$ cat src/rtl/bin2bcd_pkg.sv
// Shared types and constants for the sequential binary-to-BCD converter.
package bin2bcd_pkg;

  // Converter control states; there is no separate done state.
  typedef enum logic {
    StIdle  = 1'b0,
    StShift = 1'b1
  } state_e;

  localparam int unsigned BCD_DIGITS = 3;
  localparam int unsigned BCD_W      = 4;

  // Nibbles at or above this value get +3 before each shift.
  localparam logic [BCD_W-1:0] ADD3_THRESH = 4'd5;

endpackage

$ cat src/rtl/bin2bcd_seq_add3.sv
// Per-nibble double-dabble correction: adds 3 when the digit is >= 5.
// Four bits in, four bits out, carry-free.
module bcd_add3
  import bin2bcd_pkg::*;
(
  input  logic [BCD_W-1:0] i_nib,
  output logic [BCD_W-1:0] o_nib
);

  assign o_nib = (i_nib >= ADD3_THRESH) ? (i_nib + 4'd3) : i_nib;

endmodule

$ cat src/rtl/bin2bcd_seq.sv
// Sequential binary-to-BCD converter (shift-and-add-3, one bit per clock).
// Digit outputs update only when a conversion completes, so the downstream
// digit mux never sees intermediate values.
// Optional macro BIN2BCD_AUTO_START_EN: ignore start and launch a conversion
// whenever bin differs from the last converted value while idle.
module bin2bcd_seq
  import bin2bcd_pkg::*;
#(
  parameter int unsigned WIDTH  = 8,
  parameter int unsigned DIGITS = BCD_DIGITS
) (
  input  logic             clk,
  input  logic             rst_n,
  input  logic             start,
  input  logic [WIDTH-1:0] bin,
  output logic             busy,
  output logic             done,
  output logic [3:0]       ones,
  output logic [3:0]       tens,
  output logic [3:0]       hundos
);

  localparam int unsigned SW = WIDTH + BCD_W * DIGITS;
  localparam int unsigned CW = $clog2(WIDTH + 1);

  state_e            r_state, w_state_nxt;
  logic [SW-1:0]     r_scratch, w_scratch_nxt;
  logic [CW-1:0]     r_count, w_count_nxt;
  logic              r_done, w_done_nxt;
  logic [3:0]        r_ones, w_ones_nxt;
  logic [3:0]        r_tens, w_tens_nxt;
  logic [3:0]        r_hundos, w_hundos_nxt;
  logic [SW-1:0]     w_corr;
  logic [SW-1:0]     w_shift;
  logic              w_launch;

  // Correct every BCD nibble, pass the binary part through, then shift.
  assign w_corr[WIDTH-1:0] = r_scratch[WIDTH-1:0];
  for (genvar g = 0; g < DIGITS; g++) begin : g_add3
    bcd_add3 u_add3 (
      .i_nib(r_scratch[WIDTH + g*BCD_W +: BCD_W]),
      .o_nib(w_corr[WIDTH + g*BCD_W +: BCD_W])
    );
  end
  assign w_shift = {w_corr[SW-2:0], 1'b0};

`ifdef BIN2BCD_AUTO_START_EN
  logic [WIDTH-1:0] r_last, w_last_nxt;
  // start is deliberately ignored in this build; the term is constant-false.
  assign w_launch = (bin != r_last) || (start && 1'b0);
`else
  assign w_launch = start;
`endif

  // Next-state, datapath and output-register logic.
  always_comb begin
    w_state_nxt   = r_state;
    w_scratch_nxt = r_scratch;
    w_count_nxt   = r_count;
    w_done_nxt    = 1'b0;
    w_ones_nxt    = r_ones;
    w_tens_nxt    = r_tens;
    w_hundos_nxt  = r_hundos;
`ifdef BIN2BCD_AUTO_START_EN
    w_last_nxt    = r_last;
`endif
    unique case (r_state)
      StIdle: begin
        if (w_launch) begin
          w_scratch_nxt = {{(BCD_W*DIGITS){1'b0}}, bin};
          w_count_nxt   = CW'(WIDTH);
          w_state_nxt   = StShift;
`ifdef BIN2BCD_AUTO_START_EN
          w_last_nxt    = bin;
`endif
        end
      end
      StShift: begin
        w_scratch_nxt = w_shift;
        w_count_nxt   = r_count - CW'(1);
        // Last shift: publish digits from the freshly shifted value.
        if (r_count == CW'(1)) begin
          w_state_nxt  = StIdle;
          w_done_nxt   = 1'b1;
          w_ones_nxt   = w_shift[WIDTH +: 4];
          w_tens_nxt   = w_shift[WIDTH + 4 +: 4];
          w_hundos_nxt = w_shift[WIDTH + 8 +: 4];
        end
      end
      default: w_state_nxt = StIdle;
    endcase
  end

  // State register.
  always_ff @(posedge clk or negedge rst_n) begin
    if (!rst_n) begin
      r_state <= StIdle;
    end else begin
      r_state <= w_state_nxt;
    end
  end

  // Datapath and registered outputs.
  always_ff @(posedge clk or negedge rst_n) begin
    if (!rst_n) begin
      r_scratch <= '0;
      r_count   <= '0;
      r_done    <= 1'b0;
      r_ones    <= 4'd0;
      r_tens    <= 4'd0;
      r_hundos  <= 4'd0;
    end else begin
      r_scratch <= w_scratch_nxt;
      r_count   <= w_count_nxt;
      r_done    <= w_done_nxt;
      r_ones    <= w_ones_nxt;
      r_tens    <= w_tens_nxt;
      r_hundos  <= w_hundos_nxt;
    end
  end

`ifdef BIN2BCD_AUTO_START_EN
  // Last launched value; reset to 0 so bin=0 alone triggers nothing.
  always_ff @(posedge clk or negedge rst_n) begin
    if (!rst_n) begin
      r_last <= '0;
    end else begin
      r_last <= w_last_nxt;
    end
  end
`endif

  assign busy   = (r_state == StShift);
  assign done   = r_done;
  assign ones   = r_ones;
  assign tens   = r_tens;
  assign hundos = r_hundos;

endmodule

$ cat config.mk
export PLATFORM = ihp-sg13g2
export DESIGN_NAME = bin2bcd_seq
export DESIGN_NICKNAME = d
export VERILOG_FILES = /design/src/rtl/bin2bcd_pkg.sv /design/src/rtl/bin2bcd_seq_add3.sv /design/src/rtl/bin2bcd_seq.sv
export SDC_FILE = /design/constraint.sdc
export NUM_CORES = 1
export LEC_CHECK = 0
export BUFFER_PORTS_ARGS = -buffer_cell sg13g2_buf_2
export CAP_MARGIN = 10
export CORE_MARGIN = 20
export CORE_UTILIZATION = 57
export DETAILED_ROUTE_END_ITERATION = 16
export GPL_TIMING_DRIVEN = 0
export PLACE_DENSITY = 0.88
export SETUP_SLACK_MARGIN = 0.02
export SLEW_MARGIN = 25
export SYNTH_ARGS = -nofsm -noshare
export SYNTH_HDL_FRONTEND = slang
export SYNTH_HIERARCHICAL = 1
export SYNTH_SLANG_ARGS = --single-unit
$ cat constraint.sdc
create_clock -name clk -period 1.2 [get_ports clk]
set_input_delay 0.3 -clock clk [delete_from_list [all_inputs] [get_ports clk]]
set_output_delay 0.3 -clock clk [all_outputs]
set_load 0.02 [all_outputs]
==> results of run 1 <==
-- flip-flops by register name, summed over array words and instances (netlist names) --
| signal | count |
|---|---|
| busy | 1 |
| done | 1 |
| hundos | 4 |
| ones | 4 |
| r_count | 4 |
| r_scratch | 20 |
| tens | 4 |
-- layout by cell type, fill, tap and decap left out, types with 2 or more instances in the layout --
| master | instances |
|---|---|
| a21o_1 | 3 |
| a21oi_1 | 10 |
| a22oi_1 | 15 |
| buf_1 | 15 |
| buf_2 | 26 |
| buf_4 | 10 |
| dfrbpq_1 | 38 |
| inv_1 | 21 |
| mux2_1 | 17 |
| mux2_2 | 3 |
| nand2_1 | 10 |
| nand2b_1 | 4 |
| nor2_1 | 8 |
| nor2b_1 | 14 |
| o21ai_1 | 12 |
| or2_2 | 3 |
| xnor2_1 | 2 |
-- routing by layer --
metal | track usage, % | share of wire [%] | vias to the layer above
Metal1 | - | - | 701
Metal4 | 0 | 1.6 | 0
Metal5 | 0 | 0 | -
Metal2 | 15.0 | 54 | 587
Metal3 | 8.81 | 45 | 15
-- area by class of cell --
cell class / count / share of cell area (%)
clock inverter: 2 / 0.293
timing repair buffer: 35 / 8.01
buffer: 9 / 3.52
inverter: 19 / 2.78
sequential: 38 / 50.1
multi-input combinational: 106 / 31.8
clock buffer: 9 / 3.52
-- path summary, 6_finish.rpt --
kind	from	endpoint	cells past startpoint
worst max-delay path	busy$_DFF_PN0_	ones[2]$_DFFE_PN0P_	7
worst min-delay path	bin[0]	r_scratch[0]$_DFFE_PN0P_	3
worst max register to register	busy$_DFF_PN0_	ones[2]$_DFFE_PN0P_	7
worst min register to register	r_scratch[3]$_DFFE_PN0P_	r_scratch[4]$_DFFE_PN0P_	2
max in group asynchronous	rst_n	ones[3]$_DFFE_PN0P_	3
min in group asynchronous	rst_n	r_scratch[16]$_DFFE_PN0P_	2
-- where the power goes --
group / internal, W / total (W) / switching [W]
clock network: 0.000279 / 0.000553 / 0.000274
logic: 0.000875 / 0.00161 / 0.000732
registers: 0.00248 / 0.00277 / 0.000292
total: 0.00363 / 0.00493 / 0.00130
-- through the flow --
| stage | total power [W] | std cells | cell area (um2) | hold WS [ns] | util (%) |
|---|---|---|---|---|---|
| 2_1_floorplan | 0.00392 | 172 | 3270 | 0.266 | - |
| 3_3_place_gp | 0.00427 | 195 | 3480 | 0.274 | 64.4 |
| 3_5_place_dp | 0.00440 | 207 | 3570 | 0.287 | 66.0 |
| 4_1_cts | 0.00496 | 218 | 3710 | 0.252 | 68.6 |
| 5_1_grt | 0.00520 | 218 | 3710 | 0.239 | 68.6 |
| 6_report | 0.00493 | 218 | 3710 | 0.261 | 68.6 |
-- worst min-delay path: stages --
cell and delay (ns):
buf_2 0.06, nand2_1 0.03, a21oi_1 0.05
-- what timing repair did --
item | 4_1_cts | 5_1_grt
setup endpoints to repair | 0 | 7
resized for setup | 0 | 1
setup buffers | 0 | 0
==> out/metrics.yaml, run 1 <==
grt_first_pass_wirelength_um: 8570
max-slew-margin-rel_pct: 90.8
max_freq_mhz: 910
rrSetupSlack_ns: 0.10
grt_max_degree: 9
drv_slew: 0
place_congestion: 0.507
seq_area_mm2: 0.00186
period_share_pct: 91.5
hpwl_um: 4020
diodes: 0
fp.dieW_um: 116
cts_htree_levels: 3
start_util_pct: 60.5
critPathSlowestCell: "dfrbpq_1"
cp_max_fo: 8
antenna_found_initial: 0
via_per_inst: 5.98
critical_path_required_ns: 1.30
p_per_area_mw_per_mm2: 1330
crit_type: "reg2reg"
rows: 19
metal4_length_um: 85
die_h_um: 116
worst_slack_ns: 0.101
fin_crit_ns: 1.10
drc_errors: 0
grt-ovfl-total: 0
slowest_delay_ns: 0.20
cp.buffers_inverters: 4
die-area_mm2: 0.0134
netlist_area_mm2: 0.00327
syn_nets: 183
layout-drive-gt1-share_pct: 21.1
numClockSinks: 38
drv_fanout: 0
route.metal3.wl_um: 2380
ant_nets: 0
nFillCells: 265
taps: 0
cts_hold_buf: 0
multiInputGateArea_mm2: 0.00118
rsz0062_at_grt: "false"
crit_chain: "buf_8, nor2b_2, nand3_1, buf_4, buf_16, buf_2, mux2_1"
root_buffer: "buf_4"
hold_path_class: "in2reg"
drt-wirelength-per-cell_um: 24.4
start_kind: "register"
crit_arrival_ns: 1.20
drt_iter0_markers: 95
cts_made_buffers: 9
synthCells: 172
area_growth_pct: 13.4
syn_area_per_cell_um2: 19.0
setup.worst_path.end_class: "register"
gr-usage-all-layers_pct: 5.76
final_nets: 229
cts_tree: "built"
vias: 1303
io_buffers: 23
maxCapViolCount: 0
clk_pin_slew_ns: 0.04
worst_pin_slew_ns: 0.231
finalClockSkew_ns: 0.00549
ir_worst_vdd_v: 0.0104
clock_path_buffers: 2
status: "completed"
insertion_delay_ns: 0.22
yosys_warnings: 6
grt_pass1_vias: 1387
pre_cts_ws_ns: 0.0179
cellLeakagePower_nw: 126
setup_violations: 0
pin_count: 25
dr.pass1.iters: 4
crit_family: "buffers and inverters"
hold_viol_final: 0
wirelength_um: 5310
wirelength_metal2_um: 2850
final.setup.tns_ns: 0
core_mm2: 0.00541
Note: power is estimated with default switching activity, not from simulation.
==> run 2, diff against run 1 <==
- ABC_AREA: default -> 1
- CORE_UTILIZATION: 57 -> 43
- PLACE_DENSITY: 0.88 -> 0.71
==> run 2 against run 1 <==
Total power grew 6.2%. Cell count grew 23%. Via count grew 10%. Combinational power grew 14%. Non-clock buffer count grew 3. Largest cell class unchanged. Highest routed layer unchanged. Synthesized area grew 2.8%. Critical path type unchanged. Synthesized cell count grew 27%.
==> out/metrics.yaml, run 2 <==
status: "completed"
rsz0062_at_grt: "false"
setup.worst_path.end_class: "register"
route.metal3.wl_um: 2430  # +2.1%
max_freq_mhz: 926  # +1.8%
switching_share_pct: 30.9  # +4.5 points
hpwl_um: 4110  # +2.2%
cts_hold_buf: 0  # unchanged
crit_chain: "buf_8, inv_2, buf_1, nand2_2, buf_4, buf_1, o21ai_1"
wirelength_metal2_um: 2880  # +1.2%
syn_area_per_cell_um2: 15.4  # -19%
hold_path_class: "in2reg"
period_share_pct: 90.0  # -1.6 points
grt-ovfl-total: 0  # unchanged
start_kind: "register"
metal4_length_um: 73  # -14%
cp_max_fo: 8  # unchanged
critPathSlowestCell: "dfrbpq_1"
min_from: "bin[0]"
drc_errors: 0  # unchanged
hold_viol_final: 0  # unchanged
startpoint: "busy$_DFF_PN0_"
clock_path_buffers: 2  # unchanged
ff2ff_path_depth: 7  # unchanged
die-area_mm2: 0.0165  # +23%
root_buffer: "buf_4"
hold_slack_ns: 0.260  # -0.00140 ns
critical_path_required_ns: 1.29  # about the same
hold-path-endpoint: "r_scratch[0]$_DFFE_PN0P_"
cp_num_cells: 7  # unchanged
slowest_delay_ns: 0.20  # about the same
syn_nets: 229  # +25%
cts_htree_levels: 3  # unchanged
crit_family: "buffers and inverters"
finalClockSkew_ns: 0.00504  # -0.000447 ns
clock_power_share_pct: 10.5  # -0.7 points
pin_count: 25  # unchanged
largest_register_ffs: 20  # unchanged
final_common_cell: "nand2_1"
drt_iter0_markers: 42  # -56%
crit_type: "reg2reg"
drt-wirelength-per-cell_um: 20.1  # -18%
worst_pin_slew_ns: 0.232  # +0.00157 ns
switching_power_w: 0.00162  # +24%
maxCapViolCount: 0  # unchanged
ir_worst_vdd_v: 0.00896  # -14%
nFillCells: 428  # +62%
layout-drive-gt1-share_pct: 22.4  # +1.3 points
ant_nets: 0  # unchanged
synthCells: 218  # +27%
cts_tree: "built"
rrSetupSlack_ns: 0.12  # +0.02 ns
die_h_um: 128  # +11%
netlist_area_mm2: 0.00337  # +2.8%
area_growth_pct: 14.0
fp.dieW_um: 128  # +11%
max-slew-margin-rel_pct: 90.7  # about the same
pwr-share-comb_pct: 35.2  # +2.6 points
dr.pass1.iters: 4  # unchanged
core_mm2: 0.00734  # +36%
cts_made_buffers: 9  # unchanged
io_buffers: 24  # +4.3%
clk_pin_slew_ns: 0.04  # about the same
taps: 0  # unchanged
r2r-end: "r_scratch[17]$_DFFE_PN0P_"
p_per_area_mw_per_mm2: 1360  # +2.8%
drv_slew: 0  # unchanged
setup_violations: 0  # unchanged
fin_crit_ns: 1.08  # -0.0192 ns
grt_max_degree: 9  # unchanged
start_util_pct: 45.8  # -15 points
yosys_warnings: 6  # unchanged
gr-usage-all-layers_pct: 4.81  # -0.95 points
cellLeakagePower_nw: 238  # +89%
antenna_found_initial: 0  # unchanged
cp.buffers_inverters: 5  # +1
vias: 1437  # +10%
grt_first_pass_wirelength_um: 8680  # +1.3%
p_int_w: 0.00362  # -0.36%
crit_top_cell: "buf_1"
hold_depth: 3  # unchanged
power.share.sequential_pct: 54.3  # -1.9 points
rows: 22  # +3
diodes: 0  # unchanged
most-common-layout-cells: "nand2_1, dfrbpq_1, buf_2"
drv_fanout: 0  # unchanged
final.setup.tns_ns: 0  # unchanged
wirelength_um: 5380  # +1.3%
max_flop_register: "r_scratch"
crit_arrival_ns: 1.17  # -0.03 ns
numClockSinks: 38  # unchanged
place_congestion: 0.468  # -7.8%
final_nets: 279  # +22%
insertion_delay_ns: 0.22  # about the same
via_per_inst: 5.36  # -10%
grt_pass1_vias: 1536  # +11%
r2r_start: "busy$_DFF_PN0_"
## run 2: area by class of cell
type | instances | area (um2) | share of cell area, %
Timing Repair Buffer | 39 | 328 | 8.56
Multi-Input combinational cell | 144 | 1230 | 32.1
Sequential cell | 38 | 1860 | 48.5
Buffer | 8 | 99.8 | 2.60
Clock inverter | 2 | 10.9 | 0.284
Clock buffer | 9 | 131 | 3.40
Inverter | 28 | 176 | 4.59
## run 2: worst max-delay path by stage
stage | endpoint | slack [ns]
floorplan | hundos[0]$_DFFE_PN0P_ | 0.36
global placement | r_scratch[5]$_DFFE_PN0P_ | 0.18
detailed placement | r_scratch[16]$_DFFE_PN0P_ | 0.02
CTS | r_scratch[4]$_DFFE_PN0P_ | 0.02
global route | r_scratch[13]$_DFFE_PN0P_ | 0.03
finish | r_scratch[17]$_DFFE_PN0P_ | 0.12
## run 2: per-layer routing
layer / vias to the layer above / global-route usage, % / share of wire, %
Metal1: 810 / - / -
Metal2: 611 / 11.9 / 54
Metal3: 16 / 7.83 / 45
Metal4: 0 / 0 / 1.4
Metal5: - / 0 / 0
## run 2: power by group through the flow
stage,clock network (W),logic (W),registers (W)
finish,0.000550,0.00184,0.00284
global route,0.000618,0.00207,0.00289
CTS,0.000569,0.00185,0.00284
detailed placement,0,0.00184,0.00286
global placement,0,0.00176,0.00284
floorplan,0,0.00122,0.00293
## run 2: worst min-delay path: stages
cell and delay [ns]:
buf_2 0.06, nand3_1 0.04, o21ai_1 0.05
## run 2: per-stage QoR
stage | instances | instance area [um2] | worst slack, ns | total power [W] | util [%]
6_report | 268 | 3840 | 0.121 | 0.00523 | 52.2
5_1_grt | 268 | 3840 | 0.0273 | 0.00558 | 52.2
3_5_place_dp | 256 | 3690 | 0.0188 | 0.00470 | 50.2
2_1_floorplan | 218 | 3370 | 0.362 | 0.00414 | -
3_3_place_gp | 242 | 3590 | 0.181 | 0.00460 | 48.8
4_1_cts | 267 | 3830 | 0.0241 | 0.00527 | 52.1
## run 2: timing repair
action                     4_1_cts  5_1_grt
setup buffers                    0        1
gates resized for setup          0        1
setup endpoints to repair        0       16
==> run 3, diff against run 2 <==
- CORE_UTILIZATION: 43 -> 45
- PLACE_DENSITY: 0.71 -> 0.73
==> run 3 against run 2 <==
Sequential power hardly changed. Maximum frequency is 0.62% lower. Critical path type unchanged. Non-clock buffer count is 1 higher. Setup slack worse by 0.0067 ns. Total power is 0.19% lower. Sequential share of layout area is 0.069 points lower. Via count is 0.70% higher. Combinational power hardly changed. Critical endpoint is now r_scratch[4]$_DFFE_PN0P_. First-iteration DRC count is 19% lower.
==> out/metrics.yaml, run 3 (synthesis results as in run 2) <==
layout-drive-gt1-share_pct: 21.9  # -0.45 points
hold_path_class: "in2reg"
most-common-layout-cells: "nand2_1, dfrbpq_1, buf_2"
pin_count: 25  # unchanged
grt-ovfl-total: 0  # unchanged
critical_path_required_ns: 1.29  # about the same
start_util_pct: 47.1  # +1.3 points
io_buffers: 24  # unchanged
clk_pin_slew_ns: 0.04  # about the same
area_growth_pct: 14.1
cts_hold_buf: 0  # unchanged
cts_htree_levels: 3  # unchanged
insertion_delay_ns: 0.23  # about the same
largest_register_ffs: 20  # unchanged
dr.pass1.iters: 4  # unchanged
cts_tree: "built"
crit_type: "reg2reg"
place_congestion: 0.478  # +2.2%
rows: 22  # unchanged
cellLeakagePower_nw: 222  # -6.5%
nFillCells: 423  # -1.2%
grt_pass1_vias: 1502  # -2.2%
taps: 0  # unchanged
cp_max_fo: 8  # unchanged
rsz0062_at_grt: "false"
hpwl_um: 4060  # -1.2%
ir_worst_vdd_v: 0.0136  # +52%
pre_cts_ws_ns: 0.0115  # -0.00728 ns
final_nets: 280  # +0.36%
drc_errors: 0  # unchanged
multiInputGateArea_mm2: 0.00123  # unchanged
drt-wirelength-per-cell_um: 19.3  # -3.8%
fin_crit_ns: 1.09  # +0.00668 ns
finalClockSkew_ns: 0.00445  # -0.000598 ns
drv_slew: 0  # unchanged
fp.dieW_um: 127  # -1.5%
via_per_inst: 5.38  # +0.32%
crit_arrival_ns: 1.18  # about the same
wirelength_um: 5200  # -3.5%
final_common_cell: "nand2_1"
worst_slack_ns: 0.114  # -0.00668 ns
status: "completed"
core_mm2: 0.00715  # -2.7%
diodes: 0  # unchanged
clock_path_buffers: 2  # unchanged
grt_max_degree: 9  # unchanged
cts_made_buffers: 9  # unchanged
max_flop_register: "r_scratch"
seq_area_mm2: 0.00186  # unchanged
grt_first_pass_wirelength_um: 8720  # +0.50%
root_buffer: "buf_4"
worst_pin_slew_ns: 0.235  # +0.00239 ns
max_freq_mhz: 921  # -0.62%
hold_slack_ns: 0.248  # -0.0119 ns
vias: 1447  # +0.70%
gr-usage-all-layers_pct: 4.89  # +0.085 points
max-slew-margin-rel_pct: 90.6  # -0.095 points
start_kind: "register"
maxCapViolCount: 0  # unchanged
drt_iter0_markers: 34  # -19%
numClockSinks: 38  # unchanged
drv_fanout: 0  # unchanged
hold_viol_final: 0  # unchanged
die-area_mm2: 0.0160  # -3.1%
ant_nets: 0  # unchanged
final.setup.tns_ns: 0  # unchanged
period_share_pct: 90.5  # +0.56 points
setup_violations: 0  # unchanged
die_h_um: 127  # -1.5%
p_per_area_mw_per_mm2: 1360  # -0.33%
antenna_found_initial: 0  # unchanged
setup.worst_path.end_class: "register"
## run 3: what timing repair did
action	4_1_cts	5_1_grt
resized for setup	0	0
setup endpoints to repair	0	16
setup buffers	0	2
## run 3: report_power, final
part | internal (W) | switching, W | total [W]
clock network | 0.000279 | 0.000273 | 0.000553
registers | 0.00258 | 0.000248 | 0.00283
logic | 0.000756 | 0.00108 | 0.00184
total | 0.00362 | 0.00161 | 0.00522
## run 3: final timing paths
kind	startpoint	to	slack [ns]	cells after the start
max	busy$_DFF_PN0_	r_scratch[4]$_DFFE_PN0P_	0.11	8
min	bin[0]	r_scratch[0]$_DFFE_PN0P_	0.25	3
max reg2reg	busy$_DFF_PN0_	r_scratch[4]$_DFFE_PN0P_	0.11	8
min reg2reg	tens[1]$_DFFE_PN0P_	tens[1]$_DFFE_PN0P_	0.29	2
max in group asynchronous	rst_n	tens[0]$_DFFE_PN0P_	0.44	3
min in group asynchronous	rst_n	r_scratch[3]$_DFFE_PN0P_	0.44	2
## run 3: worst max-delay path, stage by stage, from the launching register on
cell      delay [ns]
dfrbpq_1        0.20
buf_8           0.09
inv_2           0.03
buf_1           0.13
nand2_2         0.09
buf_4           0.11
buf_1           0.16
nor2_1          0.06
nor3_1          0.08
## run 3: routing by layer
layer,track usage (%),routed length [um],up-vias
Metal2,12.6,2760,609
Metal1,-,-,812
Metal5,0,0,-
Metal3,7.59,2340,26
Metal4,0,98,0
## run 3: layout make-up
class	count	share of cell area [%]
flip-flops and latches	38	48.4
repair buffers	40	8.69
multi-input cells	144	32.0
clock buffers	9	3.40
inverters	28	4.58
plain buffers	8	2.60
clock inverters	2	0.283
## run 3: stage by stage
step                      cell area [um2]  total power [W]  utilization (%)  cells
after floorplan                      3370          0.00414                -    218
after global placement               3590          0.00459             50.2    242
after detailed placement             3690          0.00471             51.6    256
after CTS                            3830          0.00526             53.6    267
after global routing                 3840          0.00560             53.8    269
final                                3840          0.00522             53.8    269
